<file path="src/rtl/pipe_ctl_pkg.sv">
// Shared pipeline definitions: NOP encoding, hazard vector bit positions and
// the per-cycle action selected by the pipeline controller.
package pipe_ctl_pkg;

  localparam logic [6:0]  OP_OPIMM = 7'b0010011;
  localparam logic [2:0]  F3_ADDI  = 3'b000;
  // addi x0,x0,0
  localparam logic [31:0] NOP      = {12'h000, 5'd0, F3_ADDI, 5'd0, OP_OPIMM};

  localparam int unsigned HZ_D = 3;
  localparam int unsigned HZ_X = 2;
  localparam int unsigned HZ_M = 1;
  localparam int unsigned HZ_W = 0;

  typedef enum logic [1:0] {
    ACT_NORMAL = 2'd0,
    ACT_FREEZE = 2'd1,
    ACT_FLUSH  = 2'd2,
    ACT_STALL  = 2'd3
  } act_e;

  // Priority: freeze > flush > load-use stall > advance (reset handled by caller).
  function automatic act_e pick_act(input logic busy, input logic br, input logic hz_x);
    act_e res;
    if (busy) begin
      res = ACT_FREEZE;
    end else if (br) begin
      res = ACT_FLUSH;
    end else if (hz_x) begin
      res = ACT_STALL;
    end else begin
      res = ACT_NORMAL;
    end
    return res;
  endfunction

endpackage

</file>
<file path="src/rtl/pipe_ctl_sat_cnt16.sv">
// 16-bit event counter with synchronous clear that sticks at 16'hFFFF.
module sat_cnt16 (
  input  logic        clk,
  input  logic        i_clr,
  input  logic        i_en,
  output logic [15:0] o_cnt
);

  logic [15:0] r_cnt;

  // Clear wins; otherwise count up until all ones, then hold.
  always_ff @(posedge clk) begin
    if (i_clr) begin
      r_cnt <= 16'h0000;
    end else if (i_en && (r_cnt != 16'hFFFF)) begin
      r_cnt <= r_cnt + 16'd1;
    end else begin
      r_cnt <= r_cnt;
    end
  end

  assign o_cnt = r_cnt;

endmodule

</file>
<file path="src/rtl/pipe_ctl.sv">
// Five-stage pipeline controller: stage instruction/PC/valid registers with
// freeze, branch flush and load-use bubble handling, plus event counters.
module pipe_ctl
  import pipe_ctl_pkg::*;
(
  input  logic        clk,
  input  logic        rst,
  input  logic [31:0] inst_f,
  input  logic [31:0] pc_f,
  input  logic [3:0]  d_x_m_w,
  input  logic        br_taken,
  input  logic        mem_busy,
  output logic [31:0] inst_d,
  output logic [31:0] inst_x,
  output logic [31:0] inst_m,
  output logic [31:0] inst_w,
  output logic [31:0] pc_d,
  output logic [31:0] pc_x,
  output logic        vld_d,
  output logic        vld_x,
  output logic        vld_m,
  output logic        vld_w,
  output logic        pc_en,
  output logic [15:0] stall_cnt,
  output logic [15:0] flush_cnt
);

  logic [31:0] r_inst_d, r_inst_x, r_inst_m, r_inst_w;
  logic [31:0] r_pc_d, r_pc_x;
  logic        r_vld_d, r_vld_x, r_vld_m, r_vld_w;
  act_e        w_act;
  logic        w_stall_en;
  logic        w_flush_en;
  logic        w_unused_rsvd;

  always_comb begin
    w_act      = pick_act(mem_busy, br_taken, d_x_m_w[HZ_X]);
    w_stall_en = 1'b0;
    w_flush_en = 1'b0;
    if (!rst) begin
      w_stall_en = (w_act == ACT_STALL);
      w_flush_en = (w_act == ACT_FLUSH);
    end else begin
      w_stall_en = 1'b0;
      w_flush_en = 1'b0;
    end
  end

  // Reserved hazard bits carry no meaning for this controller.
  assign w_unused_rsvd = ^{d_x_m_w[HZ_D], d_x_m_w[HZ_M], d_x_m_w[HZ_W]};

  assign pc_en = !rst && !mem_busy && (br_taken || !d_x_m_w[HZ_X]);

  always_ff @(posedge clk) begin
    if (rst) begin
      r_inst_d <= NOP;
      r_inst_x <= NOP;
      r_inst_m <= NOP;
      r_inst_w <= NOP;
      r_pc_d   <= 32'h0000_0000;
      r_pc_x   <= 32'h0000_0000;
      r_vld_d  <= 1'b0;
      r_vld_x  <= 1'b0;
      r_vld_m  <= 1'b0;
      r_vld_w  <= 1'b0;
    end else begin
      case (w_act)
        ACT_FREEZE: begin
          r_inst_d <= r_inst_d;
          r_inst_x <= r_inst_x;
          r_inst_m <= r_inst_m;
          r_inst_w <= r_inst_w;
          r_pc_d   <= r_pc_d;
          r_pc_x   <= r_pc_x;
          r_vld_d  <= r_vld_d;
          r_vld_x  <= r_vld_x;
          r_vld_m  <= r_vld_m;
          r_vld_w  <= r_vld_w;
        end
        ACT_FLUSH: begin
          // Wrong-path instructions in D and X are squashed; X still retires forward.
          r_inst_d <= NOP;
          r_inst_x <= NOP;
          r_inst_m <= r_inst_x;
          r_inst_w <= r_inst_m;
          r_pc_d   <= 32'h0000_0000;
          r_pc_x   <= 32'h0000_0000;
          r_vld_d  <= 1'b0;
          r_vld_x  <= 1'b0;
          r_vld_m  <= r_vld_x;
          r_vld_w  <= r_vld_m;
        end
        ACT_STALL: begin
          r_inst_d <= r_inst_d;
          r_inst_x <= NOP;
          r_inst_m <= r_inst_x;
          r_inst_w <= r_inst_m;
          r_pc_d   <= r_pc_d;
          r_pc_x   <= 32'h0000_0000;
          r_vld_d  <= r_vld_d;
          r_vld_x  <= 1'b0;
          r_vld_m  <= r_vld_x;
          r_vld_w  <= r_vld_m;
        end
        ACT_NORMAL: begin
          r_inst_d <= inst_f;
          r_inst_x <= r_inst_d;
          r_inst_m <= r_inst_x;
          r_inst_w <= r_inst_m;
          r_pc_d   <= pc_f;
          r_pc_x   <= r_pc_d;
          r_vld_d  <= 1'b1;
          r_vld_x  <= r_vld_d;
          r_vld_m  <= r_vld_x;
          r_vld_w  <= r_vld_m;
        end
        default: begin
          r_inst_d <= NOP;
          r_inst_x <= NOP;
          r_inst_m <= NOP;
          r_inst_w <= NOP;
          r_pc_d   <= 32'h0000_0000;
          r_pc_x   <= 32'h0000_0000;
          r_vld_d  <= 1'b0;
          r_vld_x  <= 1'b0;
          r_vld_m  <= 1'b0;
          r_vld_w  <= 1'b0;
        end
      endcase
    end
  end

  sat_cnt16 u_stall_cnt (
    .clk   (clk),
    .i_clr (rst),
    .i_en  (w_stall_en),
    .o_cnt (stall_cnt)
  );

  sat_cnt16 u_flush_cnt (
    .clk   (clk),
    .i_clr (rst),
    .i_en  (w_flush_en),
    .o_cnt (flush_cnt)
  );

  assign inst_d = r_inst_d;
  assign inst_x = r_inst_x;
  assign inst_m = r_inst_m;
  assign inst_w = r_inst_w;
  assign pc_d   = r_pc_d;
  assign pc_x   = r_pc_x;
  assign vld_d  = r_vld_d;
  assign vld_x  = r_vld_x;
  assign vld_m  = r_vld_m;
  assign vld_w  = r_vld_w;

endmodule

</file>
<file path="config.mk">
export PLATFORM = ihp-sg13g2
export DESIGN_NAME = pipe_ctl
export DESIGN_NICKNAME = d
export VERILOG_FILES = /design/src/rtl/pipe_ctl_pkg.sv /design/src/rtl/pipe_ctl_sat_cnt16.sv /design/src/rtl/pipe_ctl.sv
export SDC_FILE = /design/constraint.sdc
export NUM_CORES = 1
export LEC_CHECK = 0
export CORE_MARGIN = 30
export CORE_UTILIZATION = 50
export CTS_CLUSTER_DIAMETER = 40
export DETAILED_ROUTE_END_ITERATION = 7
export DONT_BUFFER_PORTS = 1
export PLACE_DENSITY = 0.69
export SYNTH_ARGS = -nofsm -noshare
export SYNTH_HDL_FRONTEND = slang
export SYNTH_SLANG_ARGS = --single-unit
</file>
<file path="constraint.sdc">
create_clock -name clk -period 1.2 [get_ports clk]
set_input_delay 0.06 -clock clk [delete_from_list [all_inputs] [get_ports clk]]
set_output_delay 0.06 -clock clk [all_outputs]
set_load 0.02 [all_outputs]
</file>
==> results.json, run 1 <==
{
  "outcome": "finished, violations left",
  "violations": "hold timing",
  "grt_max_degree": 159,
  "num_tap_cells": 0,
  "min_delay_path_depth": 2,
  "detail-route-antenna-nets": 0,
  "drv_fanout": 0,
  "setup_tns_ps": 0,
  "skew_ps": 8.045,
  "peakVddDrop_uv": 9562,
  "worst_pin_slew_ps": 253.0,
  "cts_tree": "done",
  "crit_path_cell_trace": "buf_1 > nor2b_1 > dlygate4sd3_1 > mux2_1",
  "dr.pass1.iters": 4,
  "p_total_uw": 21100,
  "ys_seq_elements": 228,
  "port_buffers": 0,
  "drv_slew": 0,
  "drt_wl_total_mm": 49.01,
  "reg2reg_to": "u_flush_cnt.o_cnt[4]",
  "fin_nets": 1498,
  "num_rows": 49,
  "hpwl_mm": 30.71,
  "worst_path_max_delay_cell": "dlygate4sd3_1",
  "ys_warn_count": 1,
  "gr-total-overflow": 0,
  "clkLatencyLatePin_ps": 310,
  "slew_headroom_pct": 89.91,
  "final.period_utilization_pct": 93.80,
  "grt_pass1_vias": 8566,
  "dieArea_mm2": 0.06158,
  "ff2ff_setup_slack_ps": 70,
  "critical-path-max-stage-delay_ps": 390,
  "h-tree-depth": 3,
  "n_antenna_cell": 0,
  "crit_path_end_kind": "register",
  "layout.cells.non_filler": 1460,
  "metal2Wirelength_mm": 24.66,
  "drt_first_iter_violations": 649,
  "mostFrequentLayoutCells": "dfrbpq_1, tiehi, dlygate4sd3_1",
  "num_vias": 8727,
  "holdPathEnd": "inst_m[21]",
  "grt_pass1_wl_mm": 69.63,
  "wire_per_inst_um": 33.57,
  "crit_fanout": 4,
  "gp_congestion": 0.5902,
  "cts_sinks": 228,
  "fp.dieH_um": 248.1,
  "core-area_mm2": 0.03476,
  "metal4_length_mm": 2.661,
  "root_buffer": "buf_8",
  "worst-setup-path-type": "reg -> reg",
  "area.growth.synth_to_final_pct": 41.62,
  "fin_crit_ps": 1126,
  "hold_ws_ps": -57.23,
  "power_density_mw_per_mm2": 841.9,
  "rsz0062_at_grt": "yes",
  "reg2reg_from": "u_flush_cnt.o_cnt[4]",
  "seq_area_frac_synth_pct": 63.12,
  "finalHoldViolations": 54,
  "hp-start": "mem_busy",
  "worst_slack_ps": 74.39,
  "dpl.cell_count": 1183,
  "netlist_area_mm2": 0.01770,
  "clkTransAtPathRegs_ps": 20,
  "syn_avg_cell_area_um2": 18.63,
  "ys_types": 33,
  "hp-class": "in -> reg",
  "p_leak_uw": 0.8216,
  "pre_cts_ws_ps": 48.23,
  "start_util_pct": 50.92,
  "via_per_inst": 5.977,
  "antenna_found_initial": 0,
  "cts_buffer_depth": 3,
  "die_w_um": 248.1,
  "grt_usage_pct": 10.02,
  "crit_arrival_ps": 1320,
  "drc": 0,
  "drive_gt1_share_pct": 7.534,
  "synthCells": 950,
  "cts_buffers": 51,
  "fmax_mhz": 888.4,
  "rr_worst_depth": 4,
  "setup_viol": 0,
  "max_cap_violations": 0,
  "io_pins": 301,
  "wl_metal3_mm": 21.66,
  "startpoint_type": "register",
  "required_ps": 1390
}
[stage by stage]
step	instance area (µm²)	utilization, %
6_report	25070	72.11
5_1_grt	25070	72.11
4_1_cts	24760	71.23
3_5_place_dp	19380	55.75
3_3_place_gp	19380	55.75
2_1_floorplan	19350	-
[repair_timing]
action | 4_1_cts | 5_1_grt
hold endpoints to repair | 157 | 0
gates resized for setup | 0 | 7
endpoints found under the setup margin | 0 | 33
setup buffers | 0 | 5
hold buffers | 156 | 0
[worst max path at each step]
| stage | slack, ps | endpoint | depth (start not counted) | start |
|---|---|---|---|---|
| finish | 70 | u_flush_cnt.o_cnt[4] | 4 | u_flush_cnt.o_cnt[4] |
| global route | -10 | u_stall_cnt.o_cnt[11] | 6 | u_stall_cnt.o_cnt[3] |
| CTS | 10 | u_stall_cnt.o_cnt[1] | 5 | u_stall_cnt.o_cnt[3] |
| detailed placement | 50 | u_stall_cnt.o_cnt[13] | 5 | rst |
| global placement | 90 | u_stall_cnt.o_cnt[4] | 5 | u_stall_cnt.o_cnt[2] |
| floorplan | 40 | u_stall_cnt.o_cnt[9] | 5 | u_stall_cnt.o_cnt[2] |
[power breakdown]
| group | switching, µW | total (µW) | internal, µW |
|---|---|---|---|
| Combinational | 329 | 612 | 283 |
| Clock | 2840 | 10000 | 7180 |
| Sequential | 109 | 10500 | 10400 |
[flip-flops by register name (all words and copies together) (netlist names)]
register	count
vld_m	1
vld_x	1
inst_m	32
pc_d	32
vld_d	1
inst_d	32
vld_w	1
inst_w	32
inst_x	32
u_flush_cnt.o_cnt	16
pc_x	32
u_stall_cnt.o_cnt	16
[logic make-up after synthesis]
| kind of cell | count (synthesis) | share of synthesized area (%) |
|---|---|---|
| DFF | 228 | 63.12 |
| AOI/OAI and AO/OA | 214 | 12.30 |
| other | 1 | 0.04102 |
| muxes | 12 | 1.241 |
| and+or+nand+nor | 400 | 19.14 |
| buffers and inverters | 95 | 4.153 |
[Yosys cell counts]
| cell type | count | share of area (%) |
|---|---|---|
| dfrbpq_1 | 228 | 63 |
| nor2_1 | 150 | 6.2 |
| a22oi_1 | 123 | 7.5 |
| nand2_1 | 82 | 3.4 |
| nand2b_1 | 79 | 4.1 |
| a21oi_1 | 75 | 3.8 |
| buf_1 | 58 | 2.4 |
| nor3_1 | 25 | 1.3 |
| buf_2 | 18 | 0.92 |
| nand3_1 | 18 | 0.92 |
| inv_1 | 13 | 0.40 |
| o21ai_1 | 13 | 0.67 |
| mux2_1 | 11 | 1.1 |
| nor2b_1 | 10 | 0.51 |
| nor4_2 | 7 | 0.86 |
| nand4_1 | 6 | 0.37 |
| buf_4 | 5 | 0.41 |
| or3_1 | 4 | 0.29 |
| or4_1 | 4 | 0.33 |
| a221oi_1 | 3 | 0.25 |
| and3_1 | 3 | 0.22 |
| and2_1 | 2 | 0.10 |
| and4_1 | 2 | 0.16 |
| nor4_1 | 2 | 0.12 |
| inv_2 | 1 | 0.041 |
| mux2_2 | 1 | 0.11 |
| nand3b_1 | 1 | 0.072 |
| nor2_2 | 1 | 0.062 |
| nor2b_2 | 1 | 0.072 |
| nor3_2 | 1 | 0.092 |
| or2_1 | 1 | 0.051 |
| or2_2 | 1 | 0.062 |
| tiehi | 1 | 0.041 |
[routing by layer]
metal   GRT usage [%]  share of wire, %
Metal3          15.66                44
Metal4         0.8367               5.4
Metal2          24.61                50
Metal5              0             0.055
[area by class of cell]
type | count | area [µm²]
sequential | 228 | 11170
fill | 1419 | 9696
clock inverter | 21 | 143.3
inverter | 14 | 78.02
clock buffer | 66 | 2689
timing repair buffer | 277 | 3525
tie | 228 | 1655
multi-input combinational | 626 | 5806
[worst max-delay path, delay by kind of cell (launching register included)]
kind / cells / cell delay (ps)
DFF: 1 / 180
and+or+nand+nor: 1 / 160
buffers and inverters: 2 / 580
muxes: 1 / 100
No activity file was read; power rests on OpenSTA's default activity.
==> run 2, diff against run 1 <==
Settings changed: ABC_AREA from default to 1, PLACE_DENSITY 0.69 to 0.68, SYNTH_HIERARCHICAL from default to 1.
==> run 2 against run 1 <==
- the flow finishes with violations (hold timing, setup timing)
- final area grew 8.6%
- combinational power grew 41%
- maximum frequency shrank 29%
- non-clock buffer count grew 103
- register-to-register slack lost 450 ps
- die area grew 4.7%
- sequential power is essentially flat
- clock skew grew 0.67 ps
- routed wire length grew 5.8%
- total power grew 1.0%
- largest cell class unchanged
- largest power group unchanged
==> results.json, run 2 <==
{
  "start_util_pct": 50.44,
  "pre_cts_ws_ps": -325.8,
  "grt_usage_pct": 10.16,
  "n_antenna_cell": 0,
  "combPwrFrac_pct": 4.0,
  "grt_pass1_vias": 9563,
  "dieArea_mm2": 0.06450,
  "fill_cells": 1554,
  "max_cap_violations": 0,
  "die_w_um": 254.0,
  "drv_fanout": 0,
  "worst_path_max_delay_cell": "dfrbpq_2",
  "clkLatencyLatePin_ps": 320,
  "violations": "hold timing, setup timing",
  "h-tree-depth": 3,
  "drt_first_iter_violations": 629,
  "dpl.cell_count": 1391,
  "synth_common_cells": "dfrbpq_1, a21oi_1, nand3_1, nand2_1, inv_1",
  "syn_avg_cell_area_um2": 17.23,
  "gp_congestion": 0.5823,
  "worst_slack_ps": -374.5,
  "cts_sinks": 228,
  "mostFrequentLayoutCells": "tiehi, dfrbpq_1, nand3_1",
  "ff2ff_setup_slack_ps": -370,
  "power_frac_clock_pct": 45.7,
  "synthCells": 1092,
  "top_layer_used": "Metal5",
  "ys_types": 23,
  "swShare_pct": 16.76,
  "switchingPower_uw": 3573,
  "cp_top_family": "simple AND/OR/NAND/NOR gates",
  "root_buffer": "buf_8",
  "grt_pass1_wl_mm": 75.22,
  "num_vias": 9730,
  "gr-total-overflow": 0,
  "hold_ws_ps": -175.9,
  "drc": 0,
  "drive_gt1_share_pct": 11.45,
  "num_tap_cells": 0,
  "seqPwrFrac_pct": 50.3,
  "critical-path-max-stage-delay_ps": 180,
  "metal2Wirelength_mm": 27.58,
  "crit_arrival_ps": 1760,
  "skew_ps": 8.714,
  "hp-class": "in -> reg",
  "netlist_area_mm2": 0.01881,
  "peakVddDrop_uv": 47970,
  "hpwl_mm": 34.71,
  "drt_wl_total_mm": 51.87,
  "crit_path_end_kind": "register",
  "drv_slew": 0,
  "num_rows": 51,
  "cts_buffer_depth": 3,
  "outcome": "finished, violations left",
  "fin_area_mm2": 0.02722,
  "metal4_length_mm": 1.988,
  "via_per_inst": 5.744,
  "detail-route-antenna-nets": 0,
  "p_int_uw": 17750,
  "required_ps": 1390,
  "power_density_mw_per_mm2": 783.3,
  "final.period_utilization_pct": 131.2,
  "dpl_cell_area_mm2": 0.02089,
  "cts_tree": "done",
  "crit_path_cell_trace": "nand2_2 > nor3_2 > nand4_1 > nor3_2 > nand3_1 > nor3_2 > nand3_1 > buf_2 > nand2_2 > buf_8 > nand2_2 > a21oi_2",
  "crit_fanout": 5,
  "ys_seq_elements": 228,
  "slew_headroom_pct": 86.38,
  "startpoint_type": "register",
  "synthTopCellsByArea": "dfrbpq_1, a21oi_1, nand3_1",
  "wl_metal3_mm": 22.29,
  "cts_buffers": 52,
  "finalHoldViolations": 35,
  "port_buffers": 0,
  "p_leak_uw": 0.8610,
  "fin_nets": 1731,
  "clkTransAtPathRegs_ps": 30,
  "fmax_mhz": 635.1,
  "layout_commonest_cell": "tiehi",
  "synth_top_area_share_pct": 59.38,
  "fin_crit_ps": 1574,
  "area.growth.synth_to_final_pct": 44.72,
  "rsz0062_at_grt": "yes",
  "io_pins": 301,
  "fp.dieH_um": 254.0,
  "wire_per_inst_um": 30.62,
  "multi_input_area_mm2": 0.006321,
  "setup_viol": 32,
  "dr.pass1.iters": 5,
  "yosysMostFrequentCell": "dfrbpq_1",
  "setup_tns_ps": -10080,
  "grt_max_degree": 153,
  "worst_pin_slew_ps": 341.6,
  "final_core_util_pct": 73.00,
  "antenna_found_initial": 0,
  "yosys_most_used_dff": "dfrbpq_1",
  "crit_buf_inv": 2,
  "core-area_mm2": 0.03729,
  "synth_top_cell_by_area": "dfrbpq_1",
  "worst-setup-path-type": "reg -> reg",
  "regArea_mm2": 0.01118,
  "layout.cells.non_filler": 1694,
  "ys_warn_count": 5,
  "seq_area_frac_synth_pct": 59.38
}
[run 2: cell count changes in the layout (fill, tap and decap cells not counted), moves of 51 or more]
cell / change
nand2b_1: -75
o21ai_1: +53
nor2_1: -133
a21oi_1: +136
a22oi_1: -123
nand3_1: +196
inv_1: +51
[run 2: per-stage QoR]
step / hold WS (ps) / power [µW]
after floorplan: 112.7 / 11210
after global placement: 184.8 / 11330
after detailed placement: 176.4 / 11340
after CTS: -145.2 / 21310
after global routing: -163.4 / 21790
final: -175.9 / 21320
[run 2: worst register-to-register path, stage by stage, from the launching register on]
cell	delay (ps)
dfrbpq_2	180
nand2_2	60
nor3_2	110
nand4_1	180
nor3_2	160
nand3_1	140
nor3_2	120
nand3_1	130
buf_2	120
nand2_2	50
buf_8	90
nand2_2	50
a21oi_2	60
[run 2: timing repair]
| action | in CTS | in global routing |
|---|---|---|
| endpoints found under the hold margin | 171 | 31 |
| pin swaps | 9 | 19 |
| endpoints found under the setup margin | 32 | 61 |
| resized for setup | 37 | 23 |
| setup buffers | 10 | 4 |
| hold buffers | 183 | 13 |
[run 2: cells by family after synthesis]
| kind of cell | Yosys count | synth area share [%] |
|---|---|---|
| other | 3 | 0.1158 |
| AOI/OAI and AO/OA | 288 | 13.89 |
| buffers and inverters | 168 | 7.852 |
| and+or+nand+nor | 397 | 18.14 |
| xor gates and xnor gates | 8 | 0.6173 |
| DFF | 228 | 59.38 |
[run 2: area by class of cell]
type | instances | share of cell area, %
inverters | 76 | 1.553
repair buffers | 380 | 17.95
flip-flops and latches | 228 | 41.09
multi-input cells | 693 | 23.22
clock buffers | 65 | 9.431
clock inverters | 24 | 0.6799
tie cells | 228 | 6.079
[run 2: per-layer routing]
metal / GRT usage [%] / up-vias
Metal1: - / 4873
Metal2: 25.57 / 4585
Metal3: 15.65 / 270
Metal4: 0.5317 / 2
Metal5: 0 / -
[run 2: path summary, 6_finish.rpt]
path / startpoint / end / depth (start not counted)
max reg2reg: u_stall_cnt/o_cnt[0] / u_stall_cnt/o_cnt[10] / 12
min: rst / u_stall_cnt/o_cnt[5] / 1
max: u_stall_cnt/o_cnt[0] / u_stall_cnt/o_cnt[10] / 12
min reg2reg: u_flush_cnt/o_cnt[13] / u_flush_cnt/o_cnt[13] / 2
[run 2: power by group through the flow]
| stage | clock (µW) | sequential, µW | combinational, µW |
|---|---|---|---|
| after detailed placement | 0 | 10800 | 540 |
| final | 9740 | 10700 | 863 |
| after floorplan | 0 | 10700 | 480 |
| after global routing | 10100 | 10700 | 951 |
| after CTS | 9770 | 10700 | 812 |
| after global placement | 0 | 10800 | 530 |
